<file path="src/rtl/sha256_pkg.sv">
// Shared SHA-256 definitions: widths, message-schedule FSM encoding and
// the small-sigma functions used by schedule expansion.
package sha256_pkg;

  localparam int WORD_W      = 32;
  localparam int ROUNDS      = 64;
  localparam int BLOCK_WORDS = 16;

  typedef enum logic [1:0] {
    IDLE = 2'd0,
    RUN  = 2'd1,
    FIN  = 2'd2
  } state_t;

  function automatic logic [WORD_W-1:0] ssig0(input logic [WORD_W-1:0] x);
    return {x[6:0], x[31:7]} ^ {x[17:0], x[31:18]} ^ (x >> 3);
  endfunction

  function automatic logic [WORD_W-1:0] ssig1(input logic [WORD_W-1:0] x);
    return {x[16:0], x[31:17]} ^ {x[18:0], x[31:19]} ^ (x >> 10);
  endfunction

endpackage

</file>
<file path="src/rtl/msg_expand.sv">
// Combinational schedule expansion: next word from four taps of the window.
module msg_expand
  import sha256_pkg::*;
(
  input  logic [WORD_W-1:0] w0,
  input  logic [WORD_W-1:0] w1,
  input  logic [WORD_W-1:0] w9,
  input  logic [WORD_W-1:0] w14,
  output logic [WORD_W-1:0] new_word
);

  // Wraps modulo 2^32; carries out of bit 31 are dropped by the width.
  assign new_word = ssig1(w14) + w9 + ssig0(w1) + w0;

endmodule

</file>
<file path="src/rtl/msg_schedule.sv">
// SHA-256 message schedule: serial 16-word load, then W[0..63] one per NEXT,
// with a one-cycle DONE pulse after the last word is taken.
module msg_schedule
  import sha256_pkg::*;
(
  input  logic              CLK,
  input  logic              RST,
  input  logic              LOAD,
  input  logic [WORD_W-1:0] DIN,
  input  logic              NEXT,
  output logic [WORD_W-1:0] W,
  output logic [5:0]        T,
  output logic              VALID,
  output logic              DONE
);

  state_t            state_reg, state_next;
  logic [WORD_W-1:0] win_reg  [BLOCK_WORDS];
  logic [WORD_W-1:0] win_next [BLOCK_WORDS];
  logic [3:0]        lc_reg, lc_next;
  logic [5:0]        t_reg, t_next;
  logic              shift_en;
  logic [WORD_W-1:0] shift_in;
  logic [WORD_W-1:0] new_word;

  msg_expand u_expand (
    .w0       (win_reg[0]),
    .w1       (win_reg[1]),
    .w9       (win_reg[9]),
    .w14      (win_reg[14]),
    .new_word (new_word)
  );

  always_comb begin
    state_next = state_reg;
    lc_next    = lc_reg;
    t_next     = t_reg;
    shift_en   = 1'b0;
    shift_in   = DIN;
    case (state_reg)
      IDLE: begin
        if (LOAD) begin
          shift_en = 1'b1;
          lc_next  = lc_reg + 4'd1;
          if (lc_reg == 4'(BLOCK_WORDS - 1)) begin
            state_next = RUN;
            lc_next    = 4'd0;
            t_next     = 6'd0;
          end
        end
      end
      RUN: begin
        if (NEXT) begin
          // The last round leaves without shifting; T holds at 63 through FIN.
          if (t_reg == 6'(ROUNDS - 1)) begin
            state_next = FIN;
          end else begin
            shift_en = 1'b1;
            shift_in = new_word;
            t_next   = t_reg + 6'd1;
          end
        end
      end
      FIN:     state_next = IDLE;
      default: state_next = IDLE;
    endcase
  end

  generate
    for (genvar gi = 0; gi < BLOCK_WORDS; gi++) begin : g_win
      if (gi < BLOCK_WORDS - 1) begin : g_mid
        assign win_next[gi] = shift_en ? win_reg[gi+1] : win_reg[gi];
      end else begin : g_top
        assign win_next[gi] = shift_en ? shift_in : win_reg[gi];
      end
    end
  endgenerate

  always_ff @(posedge CLK or negedge RST) begin
    if (!RST) begin
      state_reg <= IDLE;
      lc_reg    <= 4'd0;
      t_reg     <= 6'd0;
      for (int i = 0; i < BLOCK_WORDS; i++) begin
        win_reg[i] <= '0;
      end
    end else begin
      state_reg <= state_next;
      lc_reg    <= lc_next;
      t_reg     <= t_next;
      win_reg   <= win_next;
    end
  end

  assign W     = win_reg[0];
  assign T     = t_reg;
  assign VALID = (state_reg == RUN);
  assign DONE  = (state_reg == FIN);

endmodule

</file>
<file path="config.mk">
export PLATFORM = asap7
export DESIGN_NAME = msg_schedule
export DESIGN_NICKNAME = d
export VERILOG_FILES = /design/src/rtl/sha256_pkg.sv /design/src/rtl/msg_expand.sv /design/src/rtl/msg_schedule.sv
export SDC_FILE = /design/constraint.sdc
export NUM_CORES = 1
export LEC_CHECK = 0
export ABC_CLOCK_PERIOD_IN_PS = 680
export BUFFER_PORTS_ARGS = -buffer_cell BUFx2_ASAP7_75t_R
export CORE_MARGIN = 1
export CORE_UTILIZATION = 40
export CORNER = BC
export CTS_CLUSTER_DIAMETER = 15
export DETAILED_ROUTE_END_ITERATION = 7
export GPL_TIMING_DRIVEN = 0
export MAX_ROUTING_LAYER = M5
export PLACE_DENSITY = 0.59
export RECOVER_POWER = 50
export SLEW_MARGIN = 20
export SYNTH_ARGS = -nofsm -noshare
export SYNTH_HDL_FRONTEND = slang
export SYNTH_SLANG_ARGS = --single-unit
</file>
<file path="constraint.sdc">
# times in ps, capacitances in fF
create_clock -name CLK -period 680 [get_ports CLK]
set_clock_uncertainty 20 [all_clocks]
set_input_delay 136 -clock CLK [delete_from_list [all_inputs] [get_ports CLK]]
set_output_delay 136 -clock CLK [all_outputs]
set_load 3 [all_outputs]
</file>
* Word level (Yosys, flattened, before mapping)
Cells that the tools add are included.
Widths: inputs -> output; s select.
** Cells by class
- Add/sub/neg operators :: 5
- Equal/unequal tests :: 9
- Mux-type cells :: 18
- Bitwise gates (word level) :: 4
- Reductions and logical operators :: 5
** Operators with widths (count)
- $add 32x32->32 :: 3
- $mux 32 :: 3
- $xor 32x32->32 :: 2
- $xor 32x22->32 :: 1
- $xor 32x29->32 :: 1
- $mux 6 :: 4
- $pmux 6 s2 :: 1
- $mux 2 :: 4
- $ne 2x2->1 const B :: 4
- $add 6x1->6 const B :: 1
- $eq 6x6->1 const B :: 1
- $reduce_and 5->1 :: 1
- $add 4x1->4 const B :: 1
- $eq 4x4->1 const B :: 1
- $mux 4 :: 1
- $pmux 2 s2 :: 1
- $reduce_and 4->1 :: 1
- $mux 1 :: 3
- $eq 2x1->1 const B :: 1
- $eq 2x2->1 const B :: 1
- $logic_not 2->1 :: 1
- $ne 2x1->1 const B :: 1
- $pmux 1 s2 :: 1
- $reduce_and 2->1 :: 1
- $reduce_bool 2->1 :: 1
** Storage, ports and cells
- Register bits after elaboration :: 524
- Input port bits :: 36
- Output and inout port bits :: 40
- Logic and storage cells :: 60

* Depth between registers and ports, before layout
Gate-level depths: netlist of run 1.
- Depth in word-level cells :: 8
- Depth in mapped cells :: 15
- Mapped depth without buffers :: 15

* Hierarchy
Synthesis of run 1 repeated with hierarchy kept, for this count alone.
** Unflattened totals
- Cell total of the unflattened synthesis :: 2893
- Area, all modules :: 483.414 µm²
** Modules (own cells, without submodules)
- msg_schedule :: instances 1, cells each 2377, area each 414.422 µm², seq. area each 198.638 µm²
- msg_expand :: instances 1, cells each 516, area each 68.993 µm², seq. area each 0.000 µm²

* Worst setup path before layout of run 1
OpenSTA, ideal clock, no wires.
- Kind :: reg2reg
- Start :: register win_reg[478] (netlist name)
- End :: register win_reg[27] (netlist name)
- Setup time :: 5.9 ps
- Arrival :: 437.5 ps
- Data required time :: 654.1 ps
- Slack :: 216.5 ps
- Cell stages (with the launch flop) :: 13
- Path buffers :: 0
- Clock period less this slack :: 463.5 ps
- Cells stage by stage :: DFFASRHQNx1 -> XNOR2x2 -> XNOR2x2 -> FAx1 -> FAx1 -> XNOR2x2 -> OR4x1 -> AO21x1 -> OA211x2 -> OR3x1 -> AND2x2 -> OR4x1 -> OA211x2
** On the way
- Word-level cells in the longest chain between the ends :: 7
** RTL lines
- start, declared :: RTL line msg_schedule.sv:18 : logic [WORD_W-1:0] win_reg [BLOCK_WORDS];
- start signal, assigned :: RTL line msg_schedule.sv:91 : win_reg <= win_next;
- $xor 32x32->32 :: RTL line sha256_pkg.sv:16 : return {x[6:0], x[31:7]} ^ {x[17:0], x[31:18]} ^ (x >> 3);
- $xor 32x29->32 * :: RTL line sha256_pkg.sv:16
- $add 32x32->32 * (2 in a row) :: RTL line msg_expand.sv:13 : assign new_word = ssig1(w14) + w9 + ssig0(w1) + w0;
- $mux 32 * :: RTL line msg_schedule.sv:55 : if (t_reg == 6'(ROUNDS - 1)) begin
- $mux 32 * :: RTL line msg_schedule.sv:53 : if (NEXT) begin
- $mux 32 * :: RTL line msg_schedule.sv:40 : case (state_reg)
Mark *: on every way between the ends. The rest lies on a longest branch, timed or not.
A chain may end at the register's enable or synchronous reset.

* Final worst setup path of run 1
- Start :: register win_reg[54] (netlist name)
- End :: register win_reg[30] (netlist name)
** On the way
- Word-level cells in the longest chain between the ends :: 8
** RTL lines
- $xor 32x32->32 :: RTL line sha256_pkg.sv:20 : return {x[16:0], x[31:17]} ^ {x[18:0], x[31:19]} ^ (x >> 10);
- $xor 32x22->32 * :: RTL line sha256_pkg.sv:20
- $add 32x32->32 * (3 in a row) :: RTL line msg_expand.sv:13
- $mux 32 * :: RTL line msg_schedule.sv:55
- $mux 32 * :: RTL line msg_schedule.sv:53
- $mux 32 * :: RTL line msg_schedule.sv:40
Marked as above.

==> results.txt, run 1 <==
- First-pass GRT wire length: roughly 13 mm
- Post-layout min period: roughly 530 ps
- Status: complete, but fails checks
- Number of resized instances in the post-cts repair step: 0
* Post-route standard cell area excluding fillers: 442.8 sq um
* Number of H-tree levels: 1
* Initial DRT Pass Iterations: 5
* R2r setup slk: 146 ps
- Synth Flop Type: DFFASRHQNx1
- For this design the top-level I/O count stands at 76.
- After detailed routing, the M3 layer carries around 4.4 mm of wire.
- Number of vias per cell: 7.074
* Max-slew violations: 224
* Data arrival time at the worst-slack endpoint: 580 ps
- Once the clock tree was built, the setup fixing pass inserted 0 buffers.
* Sequential area share after synthesis: 0.5058
- Fraction of final layout cells with drive strength greater than 1: 0.3672
- At the pin with the least slew margin, the transition time is 410.1 ps.
* Deepest clock path buffer count: 3
* Via count of the first global-routing pass: 21130
- The worst setup path is captured at a flip-flop.
- The final-report hold violation count is 0.
- Gp weighted congestion: 0.6784
- TritonCTS built the clock tree.
- Setup violations remaining at the end of the flow were counted as 0.
- Starting density of the core: 0.4045
* Clock root buffer master: BUFx8
* Die outline area: 1111 sq um
- NumNets Final: 3100
* Required time worst endpoint: 726 ps
- Final antenna diode count: 0
- The tightest hold path in the finished design has a slack of roughly 11 ps.
- The routed layout has between 20000 and 25000 vias.
- The number of hold buffers added after CTS was 0.
* Number of DRC violations after detailed routing: 0
- The critical path is of the reg -> reg type.
- Most used cells in the layout excluding fill and tap cells: DFFASRHQNx1, TIEHIx1, AOI21x1
- Combinational family with the most area after synthesis: compound AO/OA/AOI/OAI gates
* M2 Routed Length: 3.510 mm
- In the global route stage, overall resource usage came out at 0.1223.
- After detailed placement, the total cell area comes to 431.5 sq um.
- Library cells used by synthesis: 39
- Total detailed-routing wirelength: approximately 8.7 mm
- Post-synthesis register bit count: 524
- The mapped netlist covers 392.7 sq um.
- Summed over all nets, the half-perimeter wirelength after detailed placement is 6.948 mm.
- CP max-delay cell: FAx1
* Clock latency of the later-clocked register in the worst-skew pair: 84 ps
- Kind of launch point of the worst setup path: flip-flop
- Rel. slew slack: -0.2817
* Pin count of the biggest net entering global routing: 102
- Sinks on the clock net: 524
- Of the total synthesized cell area, the portion taken by AND, OR, NAND and NOR gates is 0.1478.
* Total length of routed M4 wires: 638 um
* Cells after synthesis: 2368
- Placeable core area: 970.8 sq um
- Share of the synthesized netlist area taken by xor and xnor gates: 0.07352
- First-iteration detailed-routing DRC count: 576
- The checks that failed: capacitance limit, slew limit.
* Maximum cell stage delay along the critical path: 102 ps
* Quantity of I/O buffers inserted on ports: between 70 and 80
* Layout overhead on the synthesized area: 12.76%
* Area fraction in compound gates after synthesis: 0.1837
- Worst slack, placed: 160.6 ps
- Vert. Die Dim: 33.33 um
* Floorplan die width: 33.33 um
- The register with the most flip-flops in the layout has 480 of them.
- Standard-cell rows: 115
* Post-synthesis adder-cell area fraction: 0.04025
- FFs w/ async S/R, synth: 1.000
* Worst min-delay path class: reg -> reg
- Walking the worst path, the cells encountered are XNOR2x2 -> XNOR2x2 -> FAx1 -> FAx1 -> XOR2x2 -> AND4x1 -> AO222x2 -> AO221x1 -> AO21x1 -> AND4x1 -> AND2x2 -> OA222x2.
- For this run, the share of the core covered by cells in the final layout is 0.4561.
* Final routed wire length divided by cell count: 2.632 um
- Total of warnings raised by yosys: 1
- Antenna Nets Post-Route: 0
- After clock tree synthesis, the clock-pin slew on the worst setup and hold paths is 16 ps.
- Once routing completed, OpenROAD measured the worst setup slack at 145.7 ps.
* Max Cap Violations: 2
* Average cell area after synthesis: 0.1658 sq um
- Along the worst path, the maximum fanout reaches 5.
* Total clock buffers created by CTS: 28
* Setup repair after global routing missed its margin: no
- Fill cell instance count of the final layout: 4707
- Overflow left after global routing: 0
- Max frequency: 1872 MHz
- Period utilisation layout: 0.7857
[final timing paths]
| path | start | end | depth (start not counted) |
|---|---|---|---|
| min reg2reg | win_reg[319] | win_reg[351] | 1 |
| max | win_reg[54] | win_reg[30] | 12 |
| max in group asynchronous | RST | win_reg[126] | 4 |
| min in group asynchronous | RST | win_reg[452] | 1 |
| min | win_reg[319] | win_reg[351] | 1 |
| max reg2reg | win_reg[54] | win_reg[30] | 12 |
[per-stage QoR]
| stage | setup TNS (ps) | cells |
|---|---|---|
| 3_5_place_dp | 0 | 3260 |
| 5_1_grt | 0 | 3311 |
| 4_1_cts | 0 | 3311 |
| 3_3_place_gp | -75120 | 3254 |
| 2_1_floorplan | 0 | 2891 |
| 6_report | 0 | 3311 |
[Yosys cell counts (2+ instances only)]
library cell / number / area, sq um
DFFASRHQNx1: 524 / 198.6
AOI21x1: 413 / 48.17
AND2x2: 408 / 35.69
NAND2x1: 149 / 13.03
INVx1: 137 / 5.992
OA21x2: 123 / 12.55
XNOR2x2: 99 / 15.88
BUFx2: 93 / 6.780
XOR2x2: 81 / 12.99
FAx1: 62 / 12.66
BUFx3: 52 / 4.549
OA211x2: 41 / 4.782
OR2x2: 35 / 3.062
MAJx2: 24 / 3.149
AO21x1: 23 / 2.012
OAI21x1: 13 / 1.516
OR3x1: 13 / 1.137
OR4x1: 13 / 1.327
NOR2x1: 12 / 1.050
AND3x1: 11 / 0.9623
AND4x1: 6 / 0.6124
BUFx12f: 4 / 1.050
BUFx4f: 4 / 0.4666
OA22x2: 4 / 0.5832
AO221x1: 3 / 0.4374
OA31x2: 3 / 0.6561
AO22x1: 2 / 0.2624
BUFx6f: 2 / 0.2916
NAND3x1: 2 / 0.3208
NOR2x2: 2 / 0.2916
OA221x2: 2 / 0.4666
[cell type report]
cell class / count / area, sq um / share of cell area
flip-flops and latches: 524 / 198.6 / 0.4486
multi-input cells: 1551 / 174.7 / 0.3945
tie cells: 524 / 22.92 / 0.05176
plain buffers: 155 / 13.12 / 0.02963
clock buffers: 44 / 11.69 / 0.02641
well taps: 288 / 8.398 / 0.01897
repair buffers: 81 / 6.153 / 0.01390
inverters: 137 / 5.992 / 0.01353
clock inverters: 7 / 1.196 / 0.002700
[layer usage]
metal,vias to the layer above,share of wire,GRT usage
M7,-,0,-
M2,13870,0.40,0.2385
M4,106,0.073,0.01213
M1,8247,-,-
M6,0,0,-
M5,0,0.015,0.009955
M3,1202,0.51,0.1964
[kinds of logic (layout without fill, tap and decap cells)]
| kind of cell | after synthesis | after routing |
|---|---|---|
| AOI/OAI and AO/OA | 631 | 631 |
| xor gates and xnor gates | 180 | 180 |
| adders and majority gates | 86 | 86 |
| buffers and inverters | 292 | 424 |
| DFF | 524 | 524 |
| other | 1 | 524 |
| and+or+nand+nor | 654 | 654 |
[worst max-delay path: cells and delay by family, from the launching register on]
family                     cells  cell delay (ps)
DFF                            1               69
xor gates and xnor gates       3              102
AOI/OAI and AO/OA              4               87
adders and majority gates      2              154
and+or+nand+nor                3               75
Power of run 1 is left out: the tool's default activity adds up to more than one toggle a clock period on the data nets, which glitch-free logic cannot reach.
==> run 2, diff against run 1 <==
Settings changed: ABC_AREA set to 1, ABC_CLOCK_PERIOD_IN_PS 680 to 540, PLACE_DENSITY 0.59 to 0.58.
Clock period 680 ps to 540 ps, I/O delays scaled along.
==> run 2 against run 1 <==
Register-to-register slack got worse by 96 ps. Final cell count rose by 11%. Clock-buffer cell count fell by 3. Critical path type is now in -> async. Cell area rose by 1.6%. Via count rose by 8.5%. Synthesized area rose by 2.0%. Sequential cell count did not move. Critical path depth fell by 8. The run ends with slew limit unresolved.
==> results.txt, run 2 <==
* Status: complete, but fails checks
- Violated checks: slew limit
- Most numerous cell in the Yosys netlist: NOR2x1
* Sinks on the clock net: 524 (unchanged)
- The half-perimeter wire length after placement came to 7.739 mm (+11%).
- Ranked by instance count, the synthesized netlist is headed by NOR2x1, AO21x1, DFFASRHQNx1.
* Placeable core area: 989.4 sq um (+1.9%)
- Pin count of the biggest net entering global routing: 98 (-3.9%)
* Final antenna diode count: 0 (unchanged)
* Ordered cell list for the critical path: BUFx2 -> BUFx2 -> BUFx2 -> BUFx16f
* Endpoints failing hold: 0 (unchanged)
- The initial core utilization was 0.4048 (about the same).
- The final count of pins violating max slew came to 72 (-68%).
- Via count of the first global-routing pass: 21780 (+3.1%)
- Total length of routed M4 wires: 860 um (+35%)
- The total of warnings raised by yosys was 1 (unchanged).
- Floorplan die width: 33.64 um (+0.93%)
- The top cell types in the final layout, fill and taps aside, are NOR2x1, AO21x1, DFFASRHQNx1, TIEHIx1, INVx1.
- Vert. Die Dim: 33.64 um (+0.93%)
* Kind of cell with the highest combined delay on the critical path: buffers and inverters
- The path class of the tightest hold or removal check is reg -> reg.
- M3 Routed Length: 4.732 mm (+6.7%)
- Overflow left after global routing: 0 (unchanged)
* Max Cap Violations: 0 (-2)
* Post-CTS setup repair buffer count: 0 (unchanged)
- First-pass GRT wire length: 14.06 mm (+8.5%)
- The worst slew margin relative to its limit is -0.07062 (+0.2111).
- Setup repair after global routing left no endpoint under its margin.
- Post-DP Area: 439.4 sq um (+1.8%)
- The total die area was 1132 sq um (+1.9%).
* Post-synthesis instance area: 400.5 sq um (+2.0%)
* Total detailed-routing wirelength: 9.737 mm (+12%)
* Synth Flop Type: DFFASRHQNx1
- Based on the critical path, the design can be clocked at up to 1960 MHz.
- The number of flip-flops in the largest register is 480 (unchanged).
- The number of design rule violations left after detail routing was 0 (unchanged).
- Kind of launch point of the worst setup path: primary input
- Commonest non-fill, non-tap cell in the layout: NOR2x1
- Period utilisation layout: 0.9447
- The number of distinct standard cells referenced by the synthesized netlist came to 29 (-26%).
* FFs w/ async S/R, synth: 1.000 (unchanged)
* Deepest clock path buffer count: 3 (unchanged)
* Sequential area share after synthesis: 0.4960 (-0.009871)
- The final layout net count was 3474 (+12%).
* Maximum cell stage delay along the critical path: 111 ps (+9 ps)
- The fraction of post-synthesis cell area in the top cell type by area was 0.4960 (-0.009871).
* Total via count after detailed routing: 25410 (+8.5%)
- The number of buffers inserted by port buffering was 75 (unchanged).
- The total CTS buffers is 28 (unchanged).
* Fraction of final layout cells with drive strength greater than 1: 0.1549 (-0.2123)
- Clock root buffer master: BUFx8
- The total of cells resized after clock tree synthesis is 0 (unchanged).
- Fill cell instance count of the final layout: 5286 (+12%)
* First-iteration detailed-routing DRC count: 635 (+10%)
- Post-layout min period: 510.1 ps
- The setup total negative slack came to 0 ps (unchanged).
- Standard-cell rows: 116 (+0.87%)
* Gr usage total: 0.1322 (+0.009900)
* Library cell with the largest summed area after synthesis: DFFASRHQNx1
- Average cell area after synthesis: 0.1461 sq um (-12%)
- The endpoint arrival time on the critical path was 586 ps (+6 ps).
* Setup violations, final: 0 (unchanged)
* Cells after synthesis: 2742 (+16%)
- Total buffers and inverters traversed by the critical path: 4 (+4)
- The remaining antenna violation count after routing was 0 (unchanged).
* Number of hold buffers added after CTS: 0 (unchanged)
* Post-synthesis register bit count: 524 (unchanged)
- Final routed wire length divided by cell count: 2.641 um (+0.32%)
- M2 Routed Length: 4.033 mm (+15%)
- CP max-delay cell: BUFx2
- The level count of the clock H-tree was 1 (unchanged).
* Top post-synthesis cells by area: DFFASRHQNx1, NOR2x1, AO21x1
* Clock latency of the later-clocked register in the worst-skew pair: 81 ps (-3 ps)
- Worst slew pin tran: 342.6 ps (-67.54 ps)
- TritonCTS built the clock tree.
- Required time worst endpoint: 616 ps (-110 ps)
- The area of all placed cells without fillers is 450.1 sq um (+1.6%).
- STA classifies the critical path endpoint as an asynchronous set/reset pin.
* Worst path most repeated cell: BUFx2
- The maximum fanout count along the critical path came to 96 (+91).
* Layout overhead on the synthesized area: 12.37%
* Clock transition at path regs: 18 ps (about the same)
* Initial DRT Pass Iterations: 4 (-1)
- Number of vias per cell: 6.893 (-2.6%)
- Gp weighted congestion: 0.6748 (-0.53%)
- The critical path in this run is classified as in -> async.
- Top-level I/O count: 76 (unchanged)
- Final core utilization: 0.4549 (-0.001231)
==> run 2: logic make-up (layout without fill, tap and decap cells) <==
family,after synthesis,in the layout,share of synthesized area
simple gates,704,704,0.1557
xor+xnor,178,178,0.07128
buf+inv,568,699,0.07842
other cells,1,524,0.0001092
fa+ha+maj,63,63,0.03193
compound gates,704,704,0.1666
flops,524,524,0.4960
==> run 2: layer usage <==
| layer | up-vias | track usage | part of all wire |
|---|---|---|---|
| M5 | 0 | 0.008860 | 0.011 |
| M7 | - | - | 0 |
| M2 | 15020 | 0.2640 | 0.41 |
| M4 | 80 | 0.02249 | 0.088 |
| M1 | 9027 | - | - |
| M3 | 1282 | 0.2018 | 0.49 |
| M6 | 0 | - | 0 |
==> run 2: final cells by class <==
| class | count | area, sq um | area share |
|---|---|---|---|
| Tie cell | 524 | 22.92 | 0.05093 |
| Buffer | 175 | 14.16 | 0.03146 |
| Multi-Input combinational cell | 1649 | 170.4 | 0.3785 |
| Timing Repair Buffer | 81 | 6.401 | 0.01422 |
| Inverter | 393 | 17.25 | 0.03832 |
| Clock buffer | 41 | 10.26 | 0.02281 |
| Sequential cell | 524 | 198.6 | 0.4414 |
| Tap cell | 291 | 8.486 | 0.01885 |
| Clock inverter | 9 | 1.589 | 0.003531 |
==> run 2: final timing paths <==
kind                               from      endpoint  slack (ps)  depth (start not counted)
setup / recovery                    RST  win_reg[140]          30                          4
hold / removal              win_reg[92]  win_reg[124]          18                          2
setup reg to reg           win_reg[467]   win_reg[31]          50                         17
hold reg to reg             win_reg[92]  win_reg[124]          18                          2
max in group CLK           win_reg[467]   win_reg[31]          50                         17
min in group asynchronous           RST  win_reg[438]          41                          1
==> run 2: per-stage QoR <==
stage          instances  worst slack, ps  hold slack (ps)
2_1_floorplan       3265            109.2            18.09
3_3_place_gp        3631           -365.4            19.10
3_5_place_dp        3637            64.44            19.37
4_1_cts             3687            55.32            9.649
5_1_grt             3687            28.92            15.00
6_report            3687            29.87            18.26
==> run 2: tightest hold or removal path, cell delays in order (launching register included) <==
cell and delay (ps):
DFFASRHQNx1 38, INVx1 8, AO21x1 15
Power of run 2 is left out for the same reason.
==> run 3, diff against run 2 <==
Settings changed: CORE_UTILIZATION 40 to 45, MAX_ROUTING_LAYER M5 to unset, PLACE_DENSITY 0.58 to 0.64.
==> run 3 against run 2 <==
Final cell count fell by 0.41%. Sequential share of layout area is 0.057 points lower. The flow still finishes with violations (slew limit). First-iteration DRC count increased by 2.0%. Via count is 0.59% higher. Cell area increased by 0.13%. Utilization increased by 5.5 points. Setup slack better by 11 ps. Fmax increased by 2.3%. Worst hold slack better by 1.3 ps. Register-to-register slack worse by 9 ps. Clock-buffer cell count shrank 2. Critical path type is now reg -> reg.
==> results.txt, run 3 (same netlist as run 2, synthesis figures left out) <==
* Status: complete, but fails checks
- The checks that failed: slew limit.
- Clock transition at path regs: 15 ps (-3 ps)
* Fraction of final layout cells with drive strength greater than 1: 0.1543 (-0.0005889)
* Type of the setup path with the least slack: reg -> reg
- Rel. slew slack: -0.09462 (-0.02400)
- Vert. Die Dim: 31.83 um (-5.4%)
- The insertion delay of the later-clocked pin in the worst-skew pair was 82 ps (about the same).
- The setup violation total in the final timing report was 0 (unchanged).
- Worst slew pin tran: 350.3 ps (+7.681 ps)
* Sinks on the clock net: 524 (unchanged)
- Sequential cell area: 198.6 sq um (unchanged)
- The global route total overflow is 0 (unchanged).
- The final-report hold violation count is 0 (unchanged).
- The combined global-route utilization of all metal layers came to 0.1123 (-0.01982).
- Standard-cell rows: 110 (-5.2%)
- Via count of the first global-routing pass: 23020 (+5.7%)
- Worst hold path startpoint: win_reg[419]
* Clock root buffer master: BUFx8
- STA classifies the critical path endpoint as a flip-flop.
* Number of hold buffers added after CTS: 0 (unchanged)
- The total I/O pin count is 76 (unchanged).
- The final antenna diode count is 0 (unchanged).
* Beginning of the worst register-to-register path: win_reg[467]
- The highest achievable clock rate came to 2005 MHz (+2.3%).
- The routability-driven placement congestion ratio came to 0.6317 (-6.4%).
- CTS tree: built
- CP Max Fanout: 5 (-95%)
- The detail-routed via count per cell is 6.962 (+1.0%).
- The level count of the clock H-tree is 1 (unchanged).
* Data arrival time at the worst-slack endpoint: 541 ps (-45 ps)
- The wire length per cell is 2.582 um (-2.2%).
* Total clock buffers created by CTS: 28 (unchanged)
* Layout overhead on the synthesized area: 12.52%
- The tightest min-delay check is of the reg -> reg type.
- Total detailed-routing wirelength: 9.481 mm (-2.6%)
- First-iteration detailed-routing DRC count: 648 (+2.0%)
* Post-layout min period: 498.8 ps (-11.29 ps)
- The post-route fraction of the period consumed by the critical path was 0.9238 (-0.02091).
- Setup repair after global routing missed its margin: no
- NumNets Final: 3473 (-0.029%)
* Die outline area: 1013 sq um (-10%)
* Max Cap Violations: 0 (unchanged)
* Number of DRC violations after detailed routing: 0 (unchanged)
* Max-slew violations: 139 (+93%)
- The die span in x was 31.83 um (-5.4%).
* Fill cell instance count of the final layout: 4618 (-13%)
- Largest register FFs: 480 (unchanged)
* Starting density of the core: 0.4532 (+0.04842)
* Multi-input combinational cell area: 170.4 sq um (unchanged)
* Required time worst endpoint: 582 ps (-34 ps)
- The critical path starts at win_reg[467].
- Pin count of the biggest net entering global routing: 114 (+16%)
* Antenna Nets Post-Route: 0 (unchanged)
- The half-perimeter wire length after placement was 7.589 mm (-1.9%).
- Commonest non-fill, non-tap cell in the layout: NOR2x1
- The maximum count of clock buffers along a single path is 3 (unchanged).
- The number of buffers inserted by port buffering came to 75 (unchanged).
- Post-CTS setup repair buffer count: 0 (unchanged)
* First-pass GRT wire length: 13.92 mm (-1.0%)
- Initial DRT Pass Iterations: 6 (+2)
- The core area came to 883.7 sq um (-11%).
- Total via count after detailed routing: 25560 (+0.59%)
- The final core area utilization is 0.5099 (+0.05507).
* Number of resized instances in the post-cts repair step: 0 (unchanged)
* Most used cells in the layout excluding fill and tap cells: NOR2x1, AO21x1, DFFASRHQNx1, TIEHIx1, INVx1
- Kind of launch point of the worst setup path: flip-flop
## run 3: routing by layer
| metal | vias up | share of wire | routed length [um] | global-route usage |
|---|---|---|---|---|
| M4 | 140 | 0.10 | 987 | 0.02556 |
| M6 | 0 | 0 | 0 | 0 |
| M3 | 1521 | 0.50 | 4717 | 0.2315 |
| M2 | 14880 | 0.38 | 3568 | 0.2771 |
| M5 | 0 | 0.022 | 207 | 0.01658 |
| M1 | 9026 | - | - | - |
| M7 | - | 0 | 0 | 0 |
## run 3: final cells by class
class	count	area share
clock inverters	12	0.005177
multi-input cells	1649	0.3780
well taps	276	0.01786
tie cells	524	0.05086
inverters	393	0.03818
plain buffers	175	0.03106
clock buffers	39	0.02320
flip-flops and latches	524	0.4408
repair buffers	80	0.01485
## run 3: worst paths after layout
check                                    end  slack (ps)  depth (start not counted)
max in group asynchronous       win_reg[131]         156                          4
worst max register to register   win_reg[21]          41                         15
worst min register to register  win_reg[419]          20                          1
worst min-delay path            win_reg[419]          20                          1
worst max-delay path             win_reg[21]          41                         15
min in group asynchronous       win_reg[471]          40                          1
## run 3: worst max-delay path: stages, from the launching register on
cell	delay, ps
DFFASRHQNx1	65
XOR2x2	33
XOR2x2	26
FAx1	59
FAx1	94
XOR2x2	46
NAND2x1	12
NOR2x1	19
NAND2x1	10
NAND2x1	15
INVx1	14
NAND2x1	16
NAND2x1	11
NAND3x1	12
NAND2x1	12
OAI21x1	10
## run 3: metrics by stage
step / worst slack (ps) / setup TNS [ps] / hold slack, ps / cells / cell area (sq um)
final: 41.16 / 0 / 19.54 / 3672 / 450.6
after global routing: 32.36 / 0 / 16.15 / 3672 / 450.6
after floorplan: 109.2 / 0 / 18.09 / 3265 / 423.4
after CTS: 42.63 / 0 / 10.02 / 3672 / 451.5
after detailed placement: 53.03 / 0 / 19.54 / 3621 / 438.7
after global placement: -274.9 / -121611 / 19.32 / 3616 / 436.9
Power of run 3 is left out for the same reason.
